===== src/rtl/shape_pkg.sv =====
// Shared definitions for the shape configuration SFR master.
// Holds the field types, SFR bit positions, SFR reset values, the master
// FSM state encoding and the legality rules for shape/operation values.
package shape_pkg;

    typedef logic [1:0] shape_t;
    typedef logic [4:0] operation_t;

    typedef enum logic [2:0] {
        IDLE,
        WRITE,
        READ,
        WAIT,
        CHECK,
        RESP
    } state_t;

    // SFR word layout: shape in [17:16], operation in [4:0], rest reserved.
    localparam int          SHAPE_LSB  = 16;
    localparam int          SHAPE_W    = 2;
    localparam int          OP_LSB     = 0;
    localparam int          OP_W       = 5;
    localparam logic [31:0] FIELD_MASK = 32'h0003_001F;

    // SFR contents out of reset.
    localparam shape_t     SHAPE_RST = 2'b01;
    localparam operation_t OP_RST    = 5'b00000;

    // Command encodings that ask to update only one of the two fields.
    localparam shape_t     SHAPE_KEEP = 2'b00;
    localparam operation_t OP_KEEP    = 5'b11111;

    // A shape is legal only when exactly one bit is set.
    function automatic logic is_legal_shape(input shape_t shape);
        return (shape == 2'b01) || (shape == 2'b10);
    endfunction

    // op[4:3] selects a class; each class allows a few sub-codes in op[2:0].
    function automatic logic is_legal_operation(input operation_t op);
        logic ok;
        case (op[4:3])
            2'b00:   ok = (op[2:0] <= 3'd1);
            2'b01:   ok = (op[2:0] == 3'd0);
            2'b10:   ok = (op[2:0] <= 3'd1);
            default: ok = 1'b0;
        endcase
        return ok;
    endfunction

    // Class 00 operations work with any shape; other classes need the
    // shape whose code equals the class.
    function automatic logic is_legal_combination(input shape_t shape, input operation_t op);
        return (op[4:3] == 2'b00) || (op[4:3] == shape);
    endfunction

    function automatic logic [31:0] pack_sfr(input shape_t shape, input operation_t op);
        logic [31:0] word;
        word                       = '0;
        word[SHAPE_LSB +: SHAPE_W] = shape;
        word[OP_LSB +: OP_W]       = op;
        return word;
    endfunction

endpackage


===== src/rtl/shape_sfr_predictor.sv =====
// Predicts the SFR contents after a write, given the current mirror of the
// SFR and the requested command. Purely combinational.
//   mirror_shape/mirror_operation : last known SFR contents
//   cmd_shape/cmd_operation       : fields being written
//   pred_shape/pred_operation     : contents the SFR should hold afterwards
module shape_sfr_predictor
    import shape_pkg::*;
(
    input  logic [1:0] mirror_shape,
    input  logic [4:0] mirror_operation,
    input  logic [1:0] cmd_shape,
    input  logic [4:0] cmd_operation,
    output logic [1:0] pred_shape,
    output logic [4:0] pred_operation
);

    // NOTE: every output gets a default before any branch, so no path
    // through the block can leave it unassigned and infer a latch.
    always_comb begin
        pred_shape     = mirror_shape;
        pred_operation = mirror_operation;
        if (is_legal_shape(cmd_shape) && is_legal_operation(cmd_operation)
            && is_legal_combination(cmd_shape, cmd_operation)) begin
            pred_shape     = cmd_shape;
            pred_operation = cmd_operation;
        end else if (cmd_shape == SHAPE_KEEP && is_legal_operation(cmd_operation)
                     && is_legal_combination(mirror_shape, cmd_operation)) begin
            // Operation-only update, checked against the shape already held.
            pred_operation = cmd_operation;
        end else if (cmd_operation == OP_KEEP && is_legal_shape(cmd_shape)
                     && is_legal_combination(cmd_shape, mirror_operation)) begin
            // Shape-only update, checked against the operation already held.
            pred_shape = cmd_shape;
        end
    end

endmodule


===== src/rtl/shape_cfg_master.sv =====
// Shape configuration master: accepts a command, writes it to the SFR,
// reads the SFR back after READ_LATENCY cycles, compares against the
// predicted contents and returns the read-back with a match flag.
//   clk, rst_n                  : clock, asynchronous active-low reset
//   cmd_valid/ready/shape/operation : command handshake and fields
//   write, write_data           : one-cycle SFR write strobe and word
//   read, read_data             : one-cycle SFR read strobe and returned word
//   rsp_valid/ready/match/shape/operation : response handshake and payload
//   error                       : sticky mismatch flag, cleared only by reset
module shape_cfg_master
    import shape_pkg::*;
#(
    parameter int READ_LATENCY = 1,    // legal range 1..4
    parameter bit CHECK_EN     = 1'b1
) (
    input  logic        clk,
    input  logic        rst_n,
    input  logic        cmd_valid,
    output logic        cmd_ready,
    input  logic [1:0]  cmd_shape,
    input  logic [4:0]  cmd_operation,
    output logic        write,
    output logic [31:0] write_data,
    output logic        read,
    input  logic [31:0] read_data,
    output logic        rsp_valid,
    input  logic        rsp_ready,
    output logic        rsp_match,
    output logic [1:0]  rsp_shape,
    output logic [4:0]  rsp_operation,
    output logic        error
);

    state_t     state, state_nx;
    shape_t     cmd_shape_q, mirror_shape_q, pred_shape_q, pred_shape;
    operation_t cmd_op_q, mirror_op_q, pred_op_q, pred_op;
    logic [2:0] lat_cnt;
    logic [31:0] sample_q;
    logic       sample_match;

    shape_sfr_predictor u_predictor (
        .mirror_shape     (mirror_shape_q),
        .mirror_operation (mirror_op_q),
        .cmd_shape        (cmd_shape_q),
        .cmd_operation    (cmd_op_q),
        .pred_shape       (pred_shape),
        .pred_operation   (pred_op)
    );

    // NOTE: sequential state uses non-blocking assignments so every register
    // samples the pre-edge values regardless of statement order.
    always_ff @(posedge clk or negedge rst_n) begin
        if (!rst_n) state <= IDLE;
        else        state <= state_nx;
    end

    always_comb begin
        state_nx  = state;
        cmd_ready = 1'b0;
        write     = 1'b0;
        read      = 1'b0;
        rsp_valid = 1'b0;
        case (state)
            IDLE: begin
                cmd_ready = 1'b1;
                if (cmd_valid) state_nx = WRITE;
            end
            WRITE: begin
                write    = 1'b1;
                state_nx = READ;
            end
            READ: begin
                read     = 1'b1;
                state_nx = WAIT;
            end
            WAIT:    if (lat_cnt == 3'd0) state_nx = CHECK;
            CHECK:   state_nx = RESP;
            RESP: begin
                rsp_valid = 1'b1;
                if (rsp_ready) state_nx = IDLE;
            end
            default: state_nx = IDLE;
        endcase
    end

    // The write word is driven only while the strobe is up.
    always_comb begin
        write_data = '0;
        if (state == WRITE) write_data = pack_sfr(cmd_shape_q, cmd_op_q);
    end

    // Reserved read-back bits must be zero as well as the fields matching.
    always_comb begin
        sample_match = 1'b1;
        if (CHECK_EN) begin
            sample_match = (sample_q[SHAPE_LSB +: SHAPE_W] == pred_shape_q)
                        && (sample_q[OP_LSB +: OP_W] == pred_op_q)
                        && ((sample_q & ~FIELD_MASK) == '0);
        end
    end

    always_ff @(posedge clk or negedge rst_n) begin
        if (!rst_n) begin
            cmd_shape_q    <= '0;
            cmd_op_q       <= '0;
            pred_shape_q   <= SHAPE_RST;
            pred_op_q      <= OP_RST;
            mirror_shape_q <= SHAPE_RST;
            mirror_op_q    <= OP_RST;
            lat_cnt        <= '0;
            sample_q       <= '0;
            rsp_match      <= 1'b0;
            rsp_shape      <= '0;
            rsp_operation  <= '0;
            error          <= 1'b0;
        end else begin
            case (state)
                IDLE: if (cmd_valid) begin
                    cmd_shape_q <= cmd_shape;
                    cmd_op_q    <= cmd_operation;
                end
                WRITE: begin
                    pred_shape_q <= pred_shape;
                    pred_op_q    <= pred_op;
                end
                READ: lat_cnt <= 3'(READ_LATENCY);
                // The counter sits at zero for one cycle; that is the
                // cycle whose read_data is captured.
                WAIT: begin
                    if (lat_cnt == 3'd0) sample_q <= read_data;
                    else                 lat_cnt  <= lat_cnt - 3'd1;
                end
                CHECK: begin
                    rsp_match      <= sample_match;
                    rsp_shape      <= sample_q[SHAPE_LSB +: SHAPE_W];
                    rsp_operation  <= sample_q[OP_LSB +: OP_W];
                    // The mirror follows what the SFR actually holds,
                    // even when it disagrees with the prediction.
                    mirror_shape_q <= sample_q[SHAPE_LSB +: SHAPE_W];
                    mirror_op_q    <= sample_q[OP_LSB +: OP_W];
                    if (!sample_match) error <= 1'b1;
                end
                default: ;
            endcase
        end
    end

endmodule


===== config.mk =====
export PLATFORM = asap7
export DESIGN_NAME = shape_cfg_master
export DESIGN_NICKNAME = d
export VERILOG_FILES = /design/src/rtl/shape_pkg.sv /design/src/rtl/shape_sfr_predictor.sv /design/src/rtl/shape_cfg_master.sv
export SDC_FILE = /design/constraint.sdc
export NUM_CORES = 1
export LEC_CHECK = 0
export BUFFER_PORTS_ARGS = -buffer_cell BUFx2_ASAP7_75t_R
export CAP_MARGIN = 20
export CORE_UTILIZATION = 55
export CORNER = BC
export DETAILED_ROUTE_END_ITERATION = 10
export PLACE_DENSITY = 0.82
export SYNTH_ARGS = -nofsm -noshare
export SYNTH_HDL_FRONTEND = slang
export SYNTH_SLANG_ARGS = --single-unit
export TNS_END_PERCENT = 1

===== constraint.sdc =====
# times in ps, capacitances in fF
create_clock -name clk -period 270 [get_ports clk]
set_input_delay 67.5 -clock clk [delete_from_list [all_inputs] [get_ports clk]]
set_output_delay 67.5 -clock clk [all_outputs]
set_load 2 [all_outputs]

Word level (Yosys, flattened, before mapping) --
Index checks and enable logic that the tools add are counted.
Word-level totals: bits in registers 63, input port bits 43, output and inout port bits 45, word-level logic and storage cells 78
Cells by class: add/sub/neg operators 1, $lt $le $gt $ge 1, equal/unequal tests 19, mux-type cells 18, bitwise gates (word level) 1, reduce and logical (&&, ||, !) cells 26
Operators with widths (number):
- logical NOT 32 bit | 1
- two-way mux 18 bit | 1
- one-hot mux 3 bit (6 select lines) | 1
- two-way mux 3 bit | 4
- two-way mux 5 bit | 2
- logical NOT 3 bit | 3
- equality test 2 bit | 4
- logical AND 1 bit | 8
- != test 2 bit, second input constant | 4
- AND reduction 2 bit | 4
- equality test 3 x 2 -> 1 bit, second input constant | 2
- equality test 3 bit, second input constant | 2
- logical NOT 2 bit | 3
- two-way mux 2 bit | 3
- one-hot mux 3 bit (2 select lines) | 1
- equality test 5 bit | 1
- equality test 5 bit, second input constant | 1
- two-way mux 1 bit | 5
- equality test 2 x 1 -> 1 bit, second input constant | 2
- equality test 2 bit, second input constant | 2
- logical OR 1 bit | 4
- equality test 3 x 1 -> 1 bit, second input constant | 1
- <= comparator 3 x 1 -> 1 bit, second input constant | 1
- AND reduction 3 bit | 1
- other kinds (5) | 5

Depth between registers and ports, before layout --
Gate-level depths: netlist (run 1).
word-level depth 10, mapped depth 8, depth with buffers taken out 6

Cells and area by module --
From an unflattened synthesis (run 1), not the netlist that was laid out.
Second synthesis, totals: cells, all modules 329, area, all modules 47.195 um^2
By module, submodules not included:
- shape_cfg_master | instances 1, cells an instance 296, area an instance 44.002 um^2, sequential area each 23.503 um^2
- shape_sfr_predictor | instances 1, cells an instance 33, area an instance 3.193 um^2, sequential area each 0.000 um^2

Worst setup path before layout (run 1) --
OpenSTA, ideal clock, no wires.
path type flip-flop to output port, start point reg state[1], end point out write_data[17], arrival 151.6 ps, data required time 202.5 ps, path slack 50.9 ps, cell stages (with the launch flop) 7, buffers on the path 2, path through DFFASRHQNx1 > INVx3 > OR3x1 > BUFx6f > INVx5 > BUFx6f > AND2x2
Between the ends: cells in the longest elaborated chain, start to end 2
Ends and longest elaborated chain:
- from (decl) | RTL line shape_cfg_master.sv:34 | state_t state, state_nx;
- from (signal assigned) | RTL line shape_cfg_master.sv:54 | else state <= state_nx;
- equality test 3 x 1 -> 1 bit | RTL line shape_cfg_master.sv:89 | if (state == WRITE) write_data = pack_sfr(cmd_shape_q, cmd_op_q);
- two-way mux 18 bit | RTL line shape_cfg_master.sv:89
- to (decl) | RTL line shape_cfg_master.sv:23 | output logic [31:0] write_data,
No other way between the ends.

Final worst setup path (run 1) --
start point reg state[1], end point out write_data[4]
The elaborated chain is that of the path after synthesis.

==> results of run 1 <==
logic make-up (layout without fill, tap and decap cells):
logic type,Yosys count,count (layout),share of synthesized area [%]
XOR/XNOR,4,4,1.38
flip-flops,62,62,50.5
AND/OR/NAND/NOR,108,108,21.3
AO/OA/AOI/OAI,78,78,16.9
buffers and inverters,64,109,9.74
other,2,87,0.188
cells in the final DEF (no fill, tap or decap), types with 6 or more instances in the layout:
cell type | netlist | layout
AND3x1 | 10 | 10
AOI21x1 | 6 | 6
OA21x2 | 10 | 10
AND4x1 | 11 | 11
TIEHIx1 | 1 | 62
NOR2x1 | 49 | 48
BUFx3 | 5 | 6
BUFx2 | 29 | 72
NAND2x1 | 16 | 16
AO21x1 | 48 | 48
TIELOx1 | 1 | 25
INVx1 | 22 | 22
DFFASRHQNx1 | 62 | 62
power breakdown:
group	total, mW	leakage [nW]	switching, mW	internal [mW]
Combinational	0.822	16.6	0.412	0.409
Sequential	0.713	7.07	0.148	0.566
Clock	0.240	1.16	0.120	0.119
Total	1.77	24.8	0.680	1.09
cell type report:
| type | instances | area share (%) |
|---|---|---|
| sequential | 62 | 42.2 |
| multi-input combinational | 190 | 33.2 |
| timing repair buffer | 70 | 9.58 |
| tie | 87 | 6.83 |
| tap | 66 | 3.45 |
| clock buffer | 13 | 2.46 |
| inverter | 24 | 2.04 |
| clock inverter | 2 | 0.288 |
flip-flops by register name, indices dropped and copies added, names as in the netlist:
| register | flops |
|---|---|
| sample_q | 32 |
| rsp_match | 1 |
| pred_shape_q | 2 |
| error | 1 |
| cmd_op_q | 5 |
| lat_cnt | 3 |
| state | 3 |
| pred_op_q | 5 |
| cmd_shape_q | 2 |
| mirror_shape_q | 1 |
| mirror_op_q | 5 |
| rsp_shape | 2 |
synth_stat cells:
cell	n	share of area, %
AND2x2	4	0.75
AND2x4	2	0.63
AND3x1	10	1.9
AND4x1	11	2.4
AND5x1	1	0.25
AO21x1	48	9.0
AO221x1	1	0.31
AO32x1	3	0.75
AOI21x1	6	1.5
AOI221x1	1	0.44
AOI22x1	1	0.31
BUFx2	29	4.5
BUFx3	5	0.94
BUFx4f	1	0.25
BUFx6f	5	1.6
DFFASRHQNx1	62	51
INVx1	22	2.1
INVx3	1	0.16
INVx5	1	0.22
NAND2x1	16	3.0
NAND3x1	1	0.34
NOR2x1	49	9.2
OA211x2	4	1.0
OA21x2	10	2.2
OA222x2	1	0.38
OAI22x1	3	0.94
OR2x2	2	0.38
OR3x1	6	1.1
OR4x1	5	1.1
OR5x1	1	0.25
TIEHIx1	1	0.094
TIELOx1	1	0.094
XNOR2x2	4	1.4
path summary, 6_finish.rpt:
path                                         from  cells after the start                          to
setup / recovery             state[1]$_DFFE_PN0P_                      5               write_data[4]
hold / removal                       read_data[8]                      2     sample_q[8]$_DFFE_PN0P_
setup reg to reg           lat_cnt[1]$_DFFE_PN0P_                      6     sample_q[5]$_DFFE_PN0P_
hold reg to reg                 error$_DFFE_PN0P_                      1           error$_DFFE_PN0P_
max in group asynchronous                   rst_n                      2  mirror_op_q[3]$_DFFE_PN0P_
min in group asynchronous                   rst_n                      1      lat_cnt[1]$_DFFE_PN0P_
per-layer routing:
layer	vias to the layer above	track usage [%]	routed length, um
M5	0	4.01	49
M2	1652	17.7	281
M4	57	3.28	97
M1	1209	-	-
M3	224	15.6	377
M6	0	0	0
M7	-	0	0
worst max-delay path, delay by kind of cell (launching register included):
kind / cells / cell delay [ps]
simple gates: 2 / 52
flops: 1 / 51
buf+inv: 3 / 44
what timing repair did:
action                     CTS  global route
gates resized for setup      0             1
setup endpoints to repair    5             5
setup buffers                1             0
through the flow:
stage / util, % / instance area, um2
after floorplan: - / 50.3
after global placement: 66.5 / 54.1
after detailed placement: 66.5 / 54.1
after CTS: 68.5 / 55.7
after global routing: 68.5 / 55.7
final: 68.5 / 55.7
==> impl_metrics.toml, run 1 <==
[clocking]
cts-root-buf = "BUFx2"
cts_max_level = 3
insertion_delay_ps = 45
cts_hold_buf = 0
cts_tree = "built"
clockBufferDepth = 2
cts_made_buffers = 9
clk_pin_slew_ps = 25
clock_sinks = 62

[die]
fp.coreArea_um2 = 81.3
die_w_um = 11.2
die_y_um = 11.2
io_pins = 88
die-area_um2 = 125
fp-row-count = 33
start_util_pct = 57.2

[run_status]
outcome = "finished clean"

[routing]
vias = 3142
ant_nets = 0
drt_pass1_iterations = 3
via_per_inst = 6.11
routed_wl_um = 805
drt-initial-drc-count = 82
drc_errors = 0
wire_per_inst_um = 1.57

[worst_setup_path]
cp.arrival_ps = 194
criticalPathCategory = "reg -> out"
max_stage_delay_ps = 51
r2r_slack_ps = 61
cp.required_ps = 203
end_kind = "primary output"
path_cells = "INVx3 > OR3x2 > INVx5 > AND2x4 > BUFx2"
cp-start-kind = "flop"
crit_path_max_fanout = 19
critPathSlowestCell = "DFFASRHQNx1"

[synthesis]
synth.distinct_cells = 33
syn_inst = 318
ys_ff_latch = 62
syn_area_um2 = 46.5
synth_seq_area_share_pct = 50.5
synth.avg_cell_area_um2 = 0.146
yosysWarnings = 1

[min_path]
hold_path_class = "in -> reg"

[finish]
antenna_cells = 0
regArea_um2 = 23.5
multi_input_area_um2 = 18.5
fin_nets = 487
syn2layout_area_growth_pct = 19.7
drive_above_1_share_pct = 25.9
fillers = 461
stdcell_count = 514

[power]
p_per_area_nw_per_um2 = 31800
leakagePower_nw = 24.8
p_total_mw = 1.77
vdd_ir_drop_max_uv = 7710

[global_routing]
grt_max_degree = 34
grt_pass1_wl_um = 1320
grt_pass1_vias = 3020
grt.total_usage_pct = 8.19
grt_overflow = 0

[run]
max_cap_viol_count = 0

[place]
dp_slack_ps = 42.6
place_inst = 498
gp_routability_congestion = 0.524
portBuffers = 62
hpwl_um = 640

[timing]
fin_hold_ws_ps = 32.0
post-route-min-period_ps = 261
finalSetupViolations = 0
tightest_slew_ps = 114
drv_slew = 0
finalHoldViolCount = 0
slew_headroom_pct = 64.3
setup_slack_ps = 8.65
finalClockSkew_ps = 4.42
fmax_mhz = 3830
rsz0062_at_grt = "false"
setup_tns_ps = 0
finalCritPeriodShare_pct = 96.8
No activity file was read; power rests on OpenSTA's default activity.
==> run 2: changes to the inputs <==
RECOVER_POWER = 50   (was default)
SLEW_MARGIN = 30   (was default)
==> run 2 against run 1 <==
Worst hold slack stayed put. Highest routed layer unchanged. Count of clock-buffer cells in the layout did not move. Final cell count unchanged. Flip-flop and latch count unchanged. Clock skew unchanged. Critical path depth did not move. Sequential share of layout area is essentially flat.
==> impl_metrics.toml, run 2 (same netlist as run 1, synthesis figures left out) <==
[run_status]
outcome = "finished clean"

[worst_setup_path]
r2r_end = "sample_q[5]$_DFFE_PN0P_"
cp_top_family = "simple AND/OR/NAND/NOR gates"
cp.required_ps = 203
crit_buf_inv = 3
max_stage_delay_ps = 51
end_kind = "primary output"
crit_path_max_fanout = 19
criticalPathCategory = "reg -> out"
cp.arrival_ps = 194
cp-start-kind = "flop"
path_cells = "INVx3 > OR3x2 > INVx5 > AND2x4 > BUFx2"
critPathSlowestCell = "DFFASRHQNx1"
r2r-start = "state[2]$_DFFE_PN0P_"
r2r_slack_ps = 59
reg2regPathDepth = 6

[routing]
drt-initial-drc-count = 84
drt_pass1_iterations = 3
via_per_inst = 6.12
vias = 3144
routed_wl_um = 805
drc_errors = 0
wire_per_inst_um = 1.57
ant_nets = 0

[clocking]
clk_pin_slew_ps = 25
clock_sinks = 62
clockBufferDepth = 2
cts_tree = "built"
cts-root-buf = "BUFx2"
cts_made_buffers = 9
cts_hold_buf = 0
cts_max_level = 3
insertion_delay_ps = 45

[finish]
largest_reg_flops = 32
final_common_cell = "BUFx2"
drive_above_1_share_pct = 25.9
postLayoutCoreUtil_pct = 68.5
stdcell_count = 514
top_register = "sample_q"
mostFrequentLayoutCells = "BUFx2 (76), DFFASRHQNx1 (62), TIEHIx1 (62), NOR2x1 (48), AO21x1 (48)"
fin_nets = 487
fillers = 460
antenna_cells = 0
syn2layout_area_growth_pct = 19.6

[die]
die_y_um = 11.2
fp-row-count = 33
die-area_um2 = 125
fp.coreArea_um2 = 81.3
start_util_pct = 57.2
die_w_um = 11.2
io_pins = 88

[place]
gp_routability_congestion = 0.524
dp_slack_ps = 42.6
portBuffers = 62
hpwl_um = 640
place_inst = 498

[power]
leakagePower_nw = 24.7
vdd_ir_drop_max_uv = 7710
p_total_mw = 1.77
p_per_area_nw_per_um2 = 31800

[timing]
finalClockSkew_ps = 4.42
slew_headroom_pct = 64.6
drv_slew = 0
setup_slack_ps = 8.65
fmax_mhz = 3830
post-route-min-period_ps = 261
finalCritPeriodShare_pct = 96.8
setup_tns_ps = 0
finalSetupViolations = 0
tightest_slew_ps = 113
finalHoldViolCount = 0
rsz0062_at_grt = "false"

[global_routing]
grt.total_usage_pct = 8.19
grt_overflow = 0
grt_pass1_wl_um = 1320
grt_pass1_vias = 3020
grt_max_degree = 34

[min_path]
holdCritStartpoint = "read_data[8]"
hold_depth = 2
hold_path_class = "in -> reg"
min_to = "sample_q[8]$_DFFE_PN0P_"

[run]
max_cap_viol_count = 0
## run 2: changes by cell type in the layout (fill, tap and decap cells not counted)
cell and delta:
BUFx3 -4, BUFx2 +4
## run 2: area by class of cell
cell class	instances	area (um2)	area share, %
tap	66	1.92	3.46
timing repair buffer	70	5.28	9.48
clock inverter	2	0.160	0.288
multi-input combinational	190	18.5	33.2
inverter	24	1.14	2.04
clock buffer	13	1.37	2.46
sequential	62	23.5	42.2
tie	87	3.81	6.84
## run 2: repair_timing
action,4_1_cts,5_1_grt
setup buffers,1,0
gates resized for setup,0,1
endpoints found under the setup margin,5,5
## run 2: worst max path at each step
| stage | from | end | slack (ps) | cells past startpoint |
|---|---|---|---|---|
| final | state[1]$_DFFE_PN0P_ | write_data[4] | 9 | 5 |
| after global placement | state[1]$_DFFE_PN0P_ | write_data[3] | 45 | 5 |
| after floorplan | state[1]$_DFFE_PN0P_ | write_data[17] | 51 | 6 |
| after CTS | state[1]$_DFFE_PN0P_ | write_data[4] | 4 | 5 |
| after global routing | state[1]$_DFFE_PN0P_ | write_data[3] | 0.9 | 5 |
| after detailed placement | state[1]$_DFFE_PN0P_ | write_data[4] | 43 | 5 |
## run 2: metrics by stage
| step | hold slack [ps] | cell area [um2] |
|---|---|---|
| final | 32.0 | 55.7 |
| after global routing | 29.4 | 55.7 |
| after CTS | 31.8 | 55.7 |
| after detailed placement | 37.5 | 54.1 |
| after global placement | 37.5 | 54.1 |
| after floorplan | 36.0 | 50.3 |
## run 2: per-layer routing
layer  track usage, %  wire [um]  vias to the layer above
M3               15.6        377                      224
M7                  0          0                        -
M2               17.7        281                     1654
M5               4.01         49                        0
M4               3.28         97                       57
M6                  0          0                        0
M1                  -          -                     1209
## run 2: power breakdown
part           internal [mW]  switching, mW  leakage, nW
combinational          0.407          0.412         16.5
clock                  0.119          0.120         1.16
sequential             0.566          0.148         7.07
==> run 3: changes to the inputs <==
SKIP_LAST_GASP = 1   (was default)
clock period = 294 ps   (was 270 ps; I/O delays follow)
==> run 3 against run 2 <==
Setup slack improved by 6.1 ps. Routed wire length increased by 0.50%. Sequential power decreased by 7.7%. Via count increased by 1.3%. Critical path depth unchanged. Count of clock-buffer cells in the layout increased by 1. Combinational power decreased by 8.8%. Non-clock buffer count unchanged. Worst hold slack improved by 5.7 ps.
==> impl_metrics.toml, run 3 (same netlist as run 1, synthesis figures left out) <==
[worst_setup_path]
path_cells = "INVx3 > OR3x1 > INVx5 > AND2x4 > BUFx2"
end_kind = "primary output"
max_stage_delay_ps = 59
cp.required_ps = 221
criticalPathCategory = "reg -> out"
crit_buf_inv = 3
cp.arrival_ps = 206
cp-start-kind = "flop"
r2r-start = "lat_cnt[1]$_DFFE_PN0P_"
startpoint = "state[1]$_DFFE_PN0P_"
crit_path_max_fanout = 19
r2r_slack_ps = 70
cp_top_family = "flip-flops"
critPathSlowestCell = "DFFASRHQNx1"

[timing]
post-route-min-period_ps = 279
drv_slew = 0
fin_hold_ws_ps = 37.7
slew_headroom_pct = 69.4
finalCritPeriodShare_pct = 95.0
finalSetupViolations = 0
finalHoldViolCount = 0
tightest_slew_ps = 98.0
fmax_mhz = 3580
setup_tns_ps = 0
finalClockSkew_ps = 4.06
rsz0062_at_grt = "false"

[clocking]
cts_made_buffers = 9
cts_max_level = 3
cts_tree = "built"
cts_setup_buffers = 0
insertion_delay_ps = 44
clk_pin_slew_ps = 23
ctsResizeCount = 0
cts_hold_buf = 0
cts-root-buf = "BUFx2"
clockBufferDepth = 2
clock_sinks = 62

[die]
die_w_um = 11.2
io_pins = 88
start_util_pct = 57.2
die_y_um = 11.2
die-area_um2 = 125
fp.coreArea_um2 = 81.3
fp-row-count = 33

[routing]
wire_per_inst_um = 1.57
drt_pass1_iterations = 3
ant_nets = 0
routed_wl_um = 809
drt-initial-drc-count = 139
via_per_inst = 6.19
drc_errors = 0
vias = 3186

[global_routing]
grt_pass1_wl_um = 1350
grt_max_degree = 30
grt_pass1_vias = 3024
grt.total_usage_pct = 8.28
grt_overflow = 0

[place]
hpwl_um = 645
portBuffers = 62
place_inst = 499
gp_routability_congestion = 0.517
dpl_cell_area_um2 = 54.1

[finish]
final_common_cell = "BUFx2"
syn2layout_area_growth_pct = 19.7
fin_area_um2 = 55.7
drive_above_1_share_pct = 25.8
top_register = "sample_q"
antenna_cells = 0
mostFrequentLayoutCells = "BUFx2 (75), DFFASRHQNx1 (62), TIEHIx1 (62), NOR2x1 (48), AO21x1 (48)"
stdcell_count = 515
postLayoutCoreUtil_pct = 68.5
largest_reg_flops = 32
fin_nets = 487

[min_path]
hold_path_class = "reg -> reg"
holdCritStartpoint = "error$_DFFE_PN0P_"

[run_status]
outcome = "finished clean"

[power]
leakagePower_nw = 24.7
vdd_ir_drop_max_uv = 7130
p_per_area_nw_per_um2 = 29300

[run]
max_cap_viol_count = 0
## run 3: changes by cell type in the layout (fill, tap and decap cells not counted)
cell	delta
BUFx6f	-1
OR3x2	-1
BUFx8	+2
BUFx3	+2
BUFx2	-1
INVx4	-1
BUFx12	-1
INVx3	+1
OR3x1	+1
## run 3: per-stage QoR
stage               total power, mW  setup WS, ps
detailed placement             1.41          66.1
CTS                            1.64          15.6
global placement               1.40          68.3
floorplan                      1.32          68.9
global route                   1.69          8.17
finish                         1.63          14.7
## run 3: final timing paths
check                                                end  cells past startpoint
worst max-delay path                       write_data[4]                      5
worst min register to register         error$_DFFE_PN0P_                      1
worst min-delay path                   error$_DFFE_PN0P_                      1
min in group asynchronous         lat_cnt[1]$_DFFE_PN0P_                      1
worst max register to register  sample_q[29]$_DFFE_PN0P_                      6
max in group asynchronous        sample_q[3]$_DFFE_PN0P_                      2
## run 3: final cells by class
| cell class | count | area (um2) |
|---|---|---|
| multi-input combinational | 190 | 18.5 |
| fill | 442 | 25.6 |
| sequential | 62 | 23.5 |
| inverter | 24 | 1.14 |
| clock inverter | 2 | 0.146 |
| clock buffer | 14 | 1.49 |
| timing repair buffer | 70 | 5.23 |
| tie | 87 | 3.81 |
| tap | 66 | 1.92 |
## run 3: metal layers
metal  track usage (%)  share of wire (%)  routed length (um)
M7                   0                  0                   0
M6                   0                  0                   0
M5                3.57                5.2                  42
M4                3.28                 13                 102
M3                15.8                 48                 392
M2                18.3                 33                 271
## run 3: where the power goes
part | leakage [nW] | internal (mW) | switching (mW)
Sequential | 7.07 | 0.519 | 0.139
Combinational | 16.4 | 0.372 | 0.376
Clock | 1.22 | 0.117 | 0.111
## run 3: worst reg2reg max path: cells and delay by family (launching register included)
kind	cells	stage delay [ps]
flops	1	60
compound gates	1	13
simple gates	4	91
buf+inv	1	46
